**config.mk**
```make
export PLATFORM = asap7
export DESIGN_NAME = vcdemux_flat
export DESIGN_NICKNAME = d
export VERILOG_FILES = /design/src/rtl/vcdemux_if.sv /design/src/rtl/vcdemux.sv /design/src/flat_wrapper.sv
export SDC_FILE = /design/constraint.sdc
export NUM_CORES = 1
export LEC_CHECK = 0
export ABC_AREA = 1
export ABC_CLOCK_PERIOD_IN_PS = 1130
export BUFFER_PORTS_ARGS = -buffer_cell BUFx2_ASAP7_75t_R
export CORE_MARGIN = 1.5
export CORE_UTILIZATION = 45
export CORNER = WC
export CTS_BUF_LIST = BUFx4_ASAP7_75t_R BUFx8_ASAP7_75t_R BUFx16f_ASAP7_75t_R
export DETAILED_ROUTE_END_ITERATION = 10
export PLACE_DENSITY = 0.76
export SETUP_SLACK_MARGIN = 5.0
export SYNTH_ARGS = -nofsm -noshare
export SYNTH_HDL_FRONTEND = slang
export SYNTH_SLANG_ARGS = --single-unit
```
**constraint.sdc**
```tcl
# times in ps, capacitances in fF
create_clock -name clk -period 1130 [get_ports clk]
set_clock_uncertainty 15 [all_clocks]
set_input_delay 226 -clock clk [delete_from_list [all_inputs] [get_ports clk]]
set_output_delay 226 -clock clk [all_outputs]
set_load 2 [all_outputs]
```
**src/rtl/vcdemux_if.sv**
```systemverilog
// Link-side and per-VC stream signals of the receive VC demultiplexer.
// The slave modport is the demux's view. The master modport is the view of whatever drives the link and consumes the VCs.
interface vcdemux_if #(
    parameter int DATAW = 32,
    parameter int VCHW  = 1
);
    logic             ivalid;
    logic [DATAW-1:0] idata;
    logic [VCHW-1:0]  ivch;
    logic             ordy0;
    logic             ordy1;
    logic             ovalid0;
    logic             ovalid1;
    logic [DATAW-1:0] odata0;
    logic [DATAW-1:0] odata1;
    logic             credit0;
    logic             credit1;
    logic             full0;
    logic             full1;
    logic             err;

    modport slave (
        input  ivalid, idata, ivch, ordy0, ordy1,
        output ovalid0, ovalid1, odata0, odata1,
        output credit0, credit1, full0, full1, err
    );

    modport master (
        output ivalid, idata, ivch, ordy0, ordy1,
        input  ovalid0, ovalid1, odata0, odata1,
        input  credit0, credit1, full0, full1, err
    );
endinterface

```
**src/rtl/vcdemux.sv**
```systemverilog
// Receive-side VC demultiplexer: steers link flits into two independent per-VC FIFOs.
// Each dequeue returns a registered credit pulse upstream.
module vcdemux #(
    parameter int DATAW = 32,
    parameter int VCHW  = 1,
    parameter int DEPTH = 4,
    parameter int CNTW  = 3
) (
    input  logic           clk,
    input  logic           rst_,
    vcdemux_if.slave       bus
);
    localparam int PTRW = $clog2(DEPTH);

    logic [DATAW-1:0] mem [2][DEPTH];
    logic [PTRW-1:0]  wptr [2];
    logic [PTRW-1:0]  rptr [2];
    logic [CNTW-1:0]  cnt  [2];
    logic [DATAW-1:0] head [2];

    logic [1:0] rdy;
    logic [1:0] vld;
    logic [1:0] full;
    logic [1:0] wr;
    logic [1:0] rd;
    logic [1:0] acc;
    logic [1:0] ovf;
    logic [1:0] credit_p1;
    logic       err_q;

    // Request decode; a full FIFO still takes a write when it is being read in the same cycle
    always_comb begin
        rdy  = {bus.ordy1, bus.ordy0};
        vld  = '0;
        full = '0;
        wr   = '0;
        rd   = '0;
        acc  = '0;
        ovf  = '0;
        for (int i = 0; i < 2; i++) begin
            vld[i]  = (cnt[i] != '0);
            full[i] = (cnt[i] == CNTW'(DEPTH));
            rd[i]   = vld[i] & rdy[i];
            wr[i]   = bus.ivalid & (bus.ivch == VCHW'(i));
            acc[i]  = wr[i] & (~full[i] | rd[i]);
            ovf[i]  = wr[i] & full[i] & ~rd[i];
            head[i] = vld[i] ? mem[i][rptr[i]] : '0;
        end
    end

    // Flit storage is never reset; stale entries are hidden behind the zero count
    always_ff @(posedge clk) begin
        for (int i = 0; i < 2; i++) begin
            if (acc[i]) begin
                mem[i][wptr[i]] <= bus.idata;
            end
        end
    end

    always_ff @(posedge clk) begin
        if (rst_) begin
            for (int i = 0; i < 2; i++) begin
                wptr[i] <= '0;
                rptr[i] <= '0;
                cnt[i]  <= '0;
            end
            credit_p1 <= '0;
            err_q     <= 1'b0;
        end else begin
            for (int i = 0; i < 2; i++) begin
                if (acc[i]) begin
                    wptr[i] <= wptr[i] + PTRW'(1);
                end
                if (rd[i]) begin
                    rptr[i] <= rptr[i] + PTRW'(1);
                end
                case ({acc[i], rd[i]})
                    2'b10:   cnt[i] <= cnt[i] + CNTW'(1);
                    2'b01:   cnt[i] <= cnt[i] - CNTW'(1);
                    default: cnt[i] <= cnt[i];
                endcase
            end
            credit_p1 <= rd;
            if (|ovf) begin
                err_q <= 1'b1;
            end
        end
    end

    assign bus.ovalid0 = vld[0];
    assign bus.ovalid1 = vld[1];
    assign bus.odata0  = head[0];
    assign bus.odata1  = head[1];
    assign bus.full0   = full[0];
    assign bus.full1   = full[1];
    assign bus.credit0 = credit_p1[0];
    assign bus.credit1 = credit_p1[1];
    assign bus.err     = err_q;
endmodule

```
**src/flat_wrapper.sv**
```systemverilog
// flat-port wrapper written by rule: the top's interface ports become plain ports
module vcdemux_flat 
#(
    parameter int DATAW = 32,
    parameter int VCHW  = 1,
    parameter int DEPTH = 4,
    parameter int CNTW  = 3
)
  (clk, rst_, bus_ivalid, bus_idata, bus_ivch, bus_ordy0, bus_ordy1, bus_ovalid0, bus_ovalid1, bus_odata0, bus_odata1, bus_credit0, bus_credit1, bus_full0, bus_full1, bus_err);
  vcdemux_if #(.DATAW(DATAW), .VCHW(VCHW)) bus_i ();
  input  logic clk;
  input  logic rst_;
  input wire logic [$bits(bus_i.ivalid)-1:0] bus_ivalid;
  input wire logic [$bits(bus_i.idata)-1:0] bus_idata;
  input wire logic [$bits(bus_i.ivch)-1:0] bus_ivch;
  input wire logic [$bits(bus_i.ordy0)-1:0] bus_ordy0;
  input wire logic [$bits(bus_i.ordy1)-1:0] bus_ordy1;
  output wire logic [$bits(bus_i.ovalid0)-1:0] bus_ovalid0;
  output wire logic [$bits(bus_i.ovalid1)-1:0] bus_ovalid1;
  output wire logic [$bits(bus_i.odata0)-1:0] bus_odata0;
  output wire logic [$bits(bus_i.odata1)-1:0] bus_odata1;
  output wire logic [$bits(bus_i.credit0)-1:0] bus_credit0;
  output wire logic [$bits(bus_i.credit1)-1:0] bus_credit1;
  output wire logic [$bits(bus_i.full0)-1:0] bus_full0;
  output wire logic [$bits(bus_i.full1)-1:0] bus_full1;
  output wire logic [$bits(bus_i.err)-1:0] bus_err;
  assign bus_i.ivalid = bus_ivalid;
  assign bus_i.idata = bus_idata;
  assign bus_i.ivch = bus_ivch;
  assign bus_i.ordy0 = bus_ordy0;
  assign bus_i.ordy1 = bus_ordy1;
  assign bus_ovalid0 = bus_i.ovalid0;
  assign bus_ovalid1 = bus_i.ovalid1;
  assign bus_odata0 = bus_i.odata0;
  assign bus_odata1 = bus_i.odata1;
  assign bus_credit0 = bus_i.credit0;
  assign bus_credit1 = bus_i.credit1;
  assign bus_full0 = bus_i.full0;
  assign bus_full1 = bus_i.full1;
  assign bus_err = bus_i.err;
  vcdemux #(.DATAW(DATAW), .VCHW(VCHW), .DEPTH(DEPTH), .CNTW(CNTW)) u_core (.clk(clk), .rst_(rst_), .bus(bus_i));
endmodule
```
# Word-level counts from Yosys, hierarchy flattened
# Memories as Yosys holds them, arrays and structs flattened.
# Cells that the tools add are included.
# op_classes
addsub	8
order_cmp	6
n_eq_ne	6
mux	59
bitwise_logic	31
n_reduce_logical	8
# op_table
op	n
$mux 128	4
$mux 32	8
$bmux 32 s2	2
$demux 32 s2	2
$reduce_or 128->1	1
$mux 1	33
$mux 3	6
$ge 3x3->1 const B	4
$not 2->3	4
$or 1x1->1	12
$and 1x1->1	10
$add 2x1->2 const B	4
$mux 2	4
$add 3x1->3 const B	2
$eq 3x3->1 const B	2
$lt 3x1->1 const B	2
$reduce_bool 3->1	2
$reduce_or 2->1	3
$sub 3x1->3 const B	2
$not 1->1	5
$eq 2x1->1 const B	2
$eq 2x2->1 const B	2
$logic_and 1x1->1	2
# totals
regBits	3
ram_bits	270
inputBits	38
out_inout_bits	71
word_cells	124
n_memories	4
# mem_list
memory	words	width	rd	rd_ports_with_merged_regs	wr	line	source
u_core.mem	2	128	2	0	1	vcdemux.sv:15	logic [DATAW-1:0] mem [2][DEPTH];
u_core.cnt	2	3	2	0	2	vcdemux.sv:18	logic [CNTW-1:0] cnt [2];
u_core.rptr	2	2	2	0	2	vcdemux.sv:17	logic [PTRW-1:0] rptr [2];
u_core.wptr	2	2	2	0	2	vcdemux.sv:16	logic [PTRW-1:0] wptr [2];

# Longest topological paths before layout
# Gate-level depths: netlist of the first run.
# depth
word_depth	11
ltp_mapped	10
depth_no_buf	9

# Worst setup path before layout of the first run
# No wires, ideal clock.
# synth_timing
kind	reg-to-output
startpoint	mem u_core.cnt[0][2]
endpoint	out bus_odata0[10]
arrival_ps	326.0
t_required_ps	889.0
setup_slack_ps	563.0
stages_incl_launch_ff	5
n_path_buf	1
cell_sequence	DFFHQNx1 -> NAND3x1 -> INVx1 -> BUFx2 -> AOI21x1
# synth_lines
item	line	source
start: declaration	vcdemux.sv:18	
end: declaration	flat_wrapper.sv:20	output wire logic [$bits(bus_i.odata0)-1:0] bus_odata0;

==> metrics.csv, run 1 <==
metric;value;unit
outcome;finished clean;
rows;72;
wirelength;3.63;mm
post-synth-top-area-cell;DFFHQNx1_ASAP7_75t_R;
rsz0062_at_grt;no;
post_cts.resized_instances;0;
synth_comb_area_leader;compound AO/OA/AOI/OAI gates;
overall_power_consumption;0.000939;W
grt_pass1_vias;10800;
worstSetupPathType;flop to primary output;
filler_cell_count;1898;
post_synth_instance_area;176;µm²
yosys-top-cells-count;AO21x1_ASAP7_75t_R (514), DFFHQNx1_ASAP7_75t_R (273), NOR2x1_ASAP7_75t_R (267);
synth_simple_gate_area_share;16.4;%
setup_violations;0;
post-place-cells;1485;
instances_no_fill;1542;
synthArstFlopShare;0;%
synth-adder-area-share;0;%
layout-area-overhead-vs-synth;6.15;%
synth_seq_cells;273;
max-cap-violations;0;
antenna-diode-count;0;
worst_slack;231;ps
final_hold_viol_count;0;
gp_congestion;0.537;
cts_buffers;34;
synth.yosys.warnings;1;
cellPowerDensity;5030;nW/µm²
cts_setup_buffers;0;
setup.worst_path.start_class;flop;
drive_above_1_share;15.6;%
synthesis.area_per_instance;0.133;µm²
floorplan.initialDensity;45.9;%
tritoncts;built;
detail_route.vias_per_cell;7.62;
die_w;22.8;µm
synth_top_cell_area_share;45.2;%
core_region_area;383;µm²
critical_path_arrival;658;ps
class_of_the_most_critical_hold_timing_path;flop to flop;
fmaxAchievable;1110;MHz
synth-xor-area-share;0.182;%
nNetsFinal;1415;
slew_headroom;16.8;%
critical_path_required;889;ps
hold-worst-slack;85.4;ps
globalRoute.totalOverflow;0;
dp_hpwl;2.31;mm
clock_tree.buffer_depth;3;
cts_hold_repair.buffers;0;
synth-main-ff-cell;DFFHQNx1_ASAP7_75t_R;
routed_wire_length_per_instance;2.35;µm
period_share;79.6;%
fp.dieArea;519;µm²
synth-compound-area-share;31.1;%
io_buffers;108;
place_ws;351;ps
worst_slew_pin_slew;266;ps
synthesis.nets;1362;
pin_count;109;
cts-root-buf;BUFx4_ASAP7_75t_R;
critPathCaptureType;primary output;
ant_nets;0;
timing_max_transition_violations_final;0;
ys_top_cells_by_area;DFFHQNx1_ASAP7_75t_R (45%), AO21x1_ASAP7_75t_R (26%), NOR2x1_ASAP7_75t_R (13%);
synth_cell_types;24;
die-height;22.8;µm
drt_iter0_drc;270;
cts_num_sinks;273;
setup-tns-final;0;ps
static-leakage-power;2070;nW
grt_start_max_net_pins;66;
timing.final.crit_period;899;ps
clkTransAtPathRegs;23;ps
dr.pass1.iters;4;
worst_ir_drop_vdd;1.25;mV
crit_path_max_fanout;34;
source_to_sink_clock_delay_at_the_later_pin_of_the_worst_skew_pair;138;ps
route.vias.total;11800;
drcViolationCount;0;
cts_htree_levels;2;
global_route_wire_length_before_repair;5.63;mm
portion_of_the_post_synthesis_area_used_by_sequential_elements;45.2;%
synthesis.instances;1324;
yosysMostFrequentCell;AO21x1_ASAP7_75t_R;
globalRouteTotalUtil;8.36;%
state kept, by name (all words and copies together), names as in the netlist:
register	cells
u_core.mem	256
u_core.cnt	6
u_core.credit_p1	2
u_core.bus.err	1
u_core.wptr	4
u_core.rptr	4
final timing paths:
check,start,endpoint,slack (ps),cells past startpoint
hold / removal,u_core.bus.err,u_core.bus.err,85,2
hold reg to reg,u_core.bus.err,u_core.bus.err,85,2
setup / recovery,u_core.rptr[0][2],bus_odata1[28],231,5
setup reg to reg,u_core.cnt[1][0],u_core.mem[0][237],494,8
cells in the final DEF (no fill, tap or decap), drive strengths merged:
cell type	count
DFFHQN	273
NOR2	272
OAI21	8
OR3	4
AND3	10
INV	26
BUF	178
OA21	7
OR2	2
AO21	514
OAI22	1
AND2	9
NAND2	18
NAND3	5
AOI21	69
XOR2	2
logic make-up after synthesis:
group                     count (synthesis)
and+or+nand+nor                         320
xor gates and xnor gates                  2
AOI/OAI and AO/OA                       599
DFF                                     273
buffers and inverters                   130
metrics by stage:
step	utilization, %	instance area [µm²]
finish	48.7	187
global route	48.7	187
CTS	48.7	187
detailed placement	46.5	178
global placement	46.5	178
floorplan	-	176
worst max-delay path, stage by stage, from the launching register on:
cell and delay, ps:
DFFHQNx2_ASAP7_75t_R 188, INVx2_ASAP7_75t_R 154, AO21x1_ASAP7_75t_R 61, AO21x1_ASAP7_75t_R 39
AOI21x1_ASAP7_75t_R 22, BUFx2_ASAP7_75t_R 45
power by group:
group	leakage, nW	switching (W)	internal (W)
clock network	156	0.0000760	0.000110
logic	1050	0.000156	0.000177
registers	861	0.0000595	0.000358
total	2070	0.000291	0.000645
cell type report:
type                    count  area, µm²  share of cell area, %
repair buffers            122       9.07                   4.86
well taps                 144       4.20                   2.25
flip-flops and latches    273       79.7                   42.7
multi-input cells         921       84.1                   45.0
clock inverters             1     0.0583                 0.0312
clock buffers              56       8.49                   4.54
inverters                  25       1.21                  0.648
metal layers:
metal  GRT usage [%]  vias to the layer above  wire length, µm
M3              16.4                      650             1690
M1                 -                     4586                -
M4              2.45                       93              391
M2              19.9                     6425             1430
M6                 0                        0                0
M7                 0                        -                0
M5              1.96                        0              119
Note: power is estimated with default switching activity, not from simulation.
==> run 2, diff against run 1 <==
Settings changed: ABC_CLOCK_PERIOD_IN_PS 1130 to 940.
Clock period 1130 ps to 940 ps, I/O delays scaled along.
==> metrics.csv, run 2 (synthesized netlist as in run 1, its figures left out) <==
metric;value;unit
outcome;finished with violations;
violations;slew limit;
drt_iter0_drc;274;
critical_path.reg2reg.startpoint;u_core.cnt[1][0];
register_area;79.7;µm²
layout-area-overhead-vs-synth;6.14;%
timing.final.crit_period;842;ps
worstSetupPathType;flop to primary output;
fp.dieArea;519;µm²
fmaxAchievable;1190;MHz
dr.pass1.iters;4;
global_route_wire_length_before_repair;5.60;mm
globalRoute.totalOverflow;0;
ant_nets;0;
worst_slack;97.8;ps
die-height;22.8;µm
cts_hold_repair.buffers;0;
final_common_cell;AO21x1_ASAP7_75t_R;
tritoncts;built;
die_w;22.8;µm
period_share;89.6;%
critical_path_required;737;ps
cts_buffers;34;
cts_setup_buffers;0;
static-leakage-power;2070;nW
overall_power_consumption;0.00112;W
instances_no_fill;1540;
cts_num_sinks;273;
detail_route.vias_per_cell;7.50;
route.vias.total;11500;
rows;72;
gp_congestion;0.536;
dp_hpwl;2.37;mm
final_hold_viol_count;0;
worst_ir_drop_vdd;1.49;mV
drcViolationCount;0;
cellPowerDensity;6020;nW/µm²
critical_path_arrival;639;ps
hold_path_startpoint;rst_;
slew_headroom;-3.93;%
post-place-cells;1485;
worst_slew_pin_slew;333;ps
io_buffers;108;
setup.worst_path.start_class;flop;
max-cap-violations;0;
clkTransAtPathRegs;22;ps
routed_wire_length_per_instance;2.39;µm
core_region_area;383;µm²
timing_max_transition_violations_final;20;
crit_path_start;u_core.rptr[0][3];
post_cts.resized_instances;0;
critPathCaptureType;primary output;
drive_above_1_share;15.5;%
globalRouteTotalUtil;8.36;%
pin_count;109;
crit_path_max_fanout;64;
place_ws;249;ps
cts_htree_levels;2;
antenna-diode-count;0;
filler_cell_count;1867;
multi_input_area;84.1;µm²
nNetsFinal;1415;
cts-root-buf;BUFx4_ASAP7_75t_R;
setup-tns-final;0;ps
floorplan.initialDensity;45.9;%
source_to_sink_clock_delay_at_the_later_pin_of_the_worst_skew_pair;133;ps
flip_flop_count_of_the_largest_register_after_layout;256;
grt_start_max_net_pins;66;
setup_violations;0;
class_of_the_most_critical_hold_timing_path;input port to flop;
wirelength;3.68;mm
clock_tree.buffer_depth;3;
rsz0062_at_grt;no;
mostFrequentLayoutCells;AO21x1_ASAP7_75t_R (514), DFFHQNx1_ASAP7_75t_R (269), NOR2x1_ASAP7_75t_R (267), BUFx2_ASAP7_75t_R (112), AOI21x1_ASAP7_75t_R (69);
grt_pass1_vias;10500;
[run 2: cell types whose count changed in the layout (fill, tap and decap cells not counted), sizes merged]
cell and change:
BUF -2
[run 2: worst max-delay path: stages, from the launching register on]
cell and delay (ps):
DFFHQNx3_ASAP7_75t_R 173, INVx3_ASAP7_75t_R 149, AO21x1_ASAP7_75t_R 55, AO21x1_ASAP7_75t_R 36, AOI21x1_ASAP7_75t_R 19, BUFx2_ASAP7_75t_R 46
[run 2: path summary, 6_finish.rpt]
path                             end  slack, ps  cells past startpoint
setup / recovery      bus_odata1[22]         98                      5
hold / removal        u_core.bus.err         65                      2
setup reg to reg  u_core.mem[0][188]        323                      8
hold reg to reg       u_core.bus.err         86                      2
[run 2: final cells by class]
class | instances | share of cell area, %
clock buffers | 54 | 4.39
clock inverters | 1 | 0.0312
inverters | 25 | 0.648
multi-input cells | 921 | 45.0
flip-flops and latches | 273 | 42.7
well taps | 144 | 2.25
repair buffers | 122 | 5.00
[run 2: per-layer routing]
layer  share of wire (%)  vias up  routed length, µm  track usage (%)
M1                     -     4584                  -                -
M2                    42     6309               1540             20.5
M3                    46      556               1700             16.1
M4                   8.8      100                323             2.22
M5                   3.3        0                122             1.97
M6                     0        0                  0                0
M7                     0        -                  0                0
[run 2: stage by stage]
stage	area (µm²)	hold WS, ps	util, %
detailed placement	179	85.6	46.6
global route	187	59.2	48.7
global placement	179	84.8	46.6
floorplan	176	81.2	-
CTS	187	60.9	48.7
finish	187	65.4	48.7
[run 2: report_power, final]
group          switching (W)  total (W)  internal, W
clock network      0.0000905   0.000219     0.000129
registers          0.0000701   0.000502     0.000431
logic               0.000188   0.000403     0.000213
==> run 3, diff against run 2 <==
--- a/constraint.sdc
+++ b/constraint.sdc
@@ -4,3 +4,3 @@
 set_input_delay 188 -clock clk [delete_from_list [all_inputs] [get_ports clk]]
 set_output_delay 188 -clock clk [all_outputs]
-set_load 2 [all_outputs]
+set_load 0.5 [all_outputs]
==> metrics.csv, run 3 (synthesized netlist as in run 1, its figures left out) <==
metric;value;unit
rsz0062_at_grt;no;
timing_max_transition_violations_final;0;
cts-root-buf;BUFx4_ASAP7_75t_R;
ant_nets;0;
grt_start_max_net_pins;66;
detail_route.vias_per_cell;7.59;
class_of_the_most_critical_hold_timing_path;input port to flop;
timing.final.crit_period;843;ps
setup-tns-final;0;ps
instances_no_fill;1539;
m4RoutedLength;377;µm
worst_hold_path.num_cells;2;
ff2ff_setup_slack;321;ps
pin_count;109;
post-place-cells;1484;
worst_ir_drop_vdd;1.43;mV
critPathCaptureType;primary output;
layout-area-overhead-vs-synth;5.92;%
die-height;22.8;µm
cts_htree_levels;2;
globalRouteTotalUtil;8.66;%
cts_setup_buffers;0;
global_route_wire_length_before_repair;5.80;mm
outcome;finished clean;
critical_path.reg2reg.startpoint;u_core.cnt[1][0];
fmaxAchievable;1190;MHz
critical_path_required;737;ps
holdPathEnd;u_core.bus.err;
drt_iter0_drc;306;
cts_num_sinks;273;
drive_above_1_share;15.4;%
setup_violations;0;
fp.dieArea;519;µm²
rows;72;
period_share;89.6;%
hold_path_startpoint;rst_;
dr.pass1.iters;4;
floorplan.initialDensity;45.9;%
crit_path_max_fanout;35;
die_w;22.8;µm
dp_hpwl;2.40;mm
wl_m2;1.53;mm
setup.worst_path.start_class;flop;
core_region_area;383;µm²
cellPowerDensity;5880;nW/µm²
cts_hold_repair.buffers;0;
drcViolationCount;0;
critical_path.reg2reg.endpoint;u_core.mem[0][205];
m3_wirelength;1.75;mm
critical_path_arrival;640;ps
flip_flop_count_of_the_largest_register_after_layout;256;
worstSetupPathType;flop to primary output;
clock_tree.buffer_depth;3;
max-cap-violations;0;
post_cts.resized_instances;0;
grt_pass1_vias;10800;
gp_congestion;0.532;
ff2ff_path_depth;8;
final_hold_viol_count;0;
static-leakage-power;2070;nW
wirelength;3.76;mm
clkTransAtPathRegs;22;ps
final_common_cell;AO21x1_ASAP7_75t_R;
cts_buffers;34;
source_to_sink_clock_delay_at_the_later_pin_of_the_worst_skew_pair;137;ps
mostFrequentLayoutCells;AO21x1_ASAP7_75t_R (514), DFFHQNx1_ASAP7_75t_R (269), NOR2x1_ASAP7_75t_R (267), BUFx2_ASAP7_75t_R (110), AOI21x1_ASAP7_75t_R (69);
nNetsFinal;1414;
slew_headroom;4.56;%
tritoncts;built;
antenna-diode-count;0;
globalRoute.totalOverflow;0;
worst_slew_pin_slew;305;ps
routed_wire_length_per_instance;2.44;µm
route.vias.total;11700;
io_buffers;108;
run 3: worst max-delay path by stage:
stage | to | from | slack (ps) | depth (start not counted)
2_1_floorplan | u_core.mem[0][65] | bus_ivalid | 437 | 8
3_3_place_gp | bus_odata0[20] | u_core.rptr[0][0] | 242 | 5
3_5_place_dp | bus_odata0[28] | u_core.rptr[0][0] | 241 | 5
4_1_cts | bus_odata0[28] | u_core.rptr[0][0] | 92 | 5
5_1_grt | bus_odata0[14] | u_core.rptr[0][0] | 62 | 5
6_report | bus_odata0[14] | u_core.rptr[0][0] | 97 | 5
run 3: cell type report:
cell class | instances | area, µm²
Clock buffer | 52 | 7.79
Multi-Input combinational cell | 921 | 84.1
Clock inverter | 3 | 0.190
Timing Repair Buffer | 121 | 9.24
Tap cell | 144 | 4.20
Sequential cell | 273 | 79.7
Fill cell | 1915 | 197
Inverter | 25 | 1.21
run 3: worst max-delay path, stage by stage (launching register included):
cell and delay [ps]:
DFFHQNx2_ASAP7_75t_R 187, INVx2_ASAP7_75t_R 152, AO21x1_ASAP7_75t_R 59, AO21x1_ASAP7_75t_R 38, AOI21x1_ASAP7_75t_R 21, BUFx2_ASAP7_75t_R 36
run 3: per-layer routing:
layer / vias to the layer above / track usage (%) / share of wire [%]
M1: 4582 / - / -
M2: 6369 / 21.1 / 41
M3: 626 / 16.9 / 47
M4: 98 / 2.36 / 10
M5: 0 / 1.74 / 2.7
M6: 0 / 0 / 0
M7: - / 0 / 0
run 3: power by group:
part	internal, W	switching [W]
Clock	0.000122	0.0000923
Combinational	0.000213	0.000162
Sequential	0.000431	0.0000741
run 3: per-stage QoR:
step | cell area [µm²] | hold slack (ps) | setup slack, ps | power (W) | util (%)
floorplan | 176 | 81.2 | 437 | 0.000806 | -
global placement | 178 | 84.8 | 242 | 0.000887 | 46.6
detailed placement | 178 | 83.9 | 241 | 0.000891 | 46.6
CTS | 186 | 57.0 | 91.9 | 0.00110 | 48.6
global route | 186 | 53.5 | 62.1 | 0.00114 | 48.6
finish | 186 | 64.0 | 97.3 | 0.00110 | 48.6
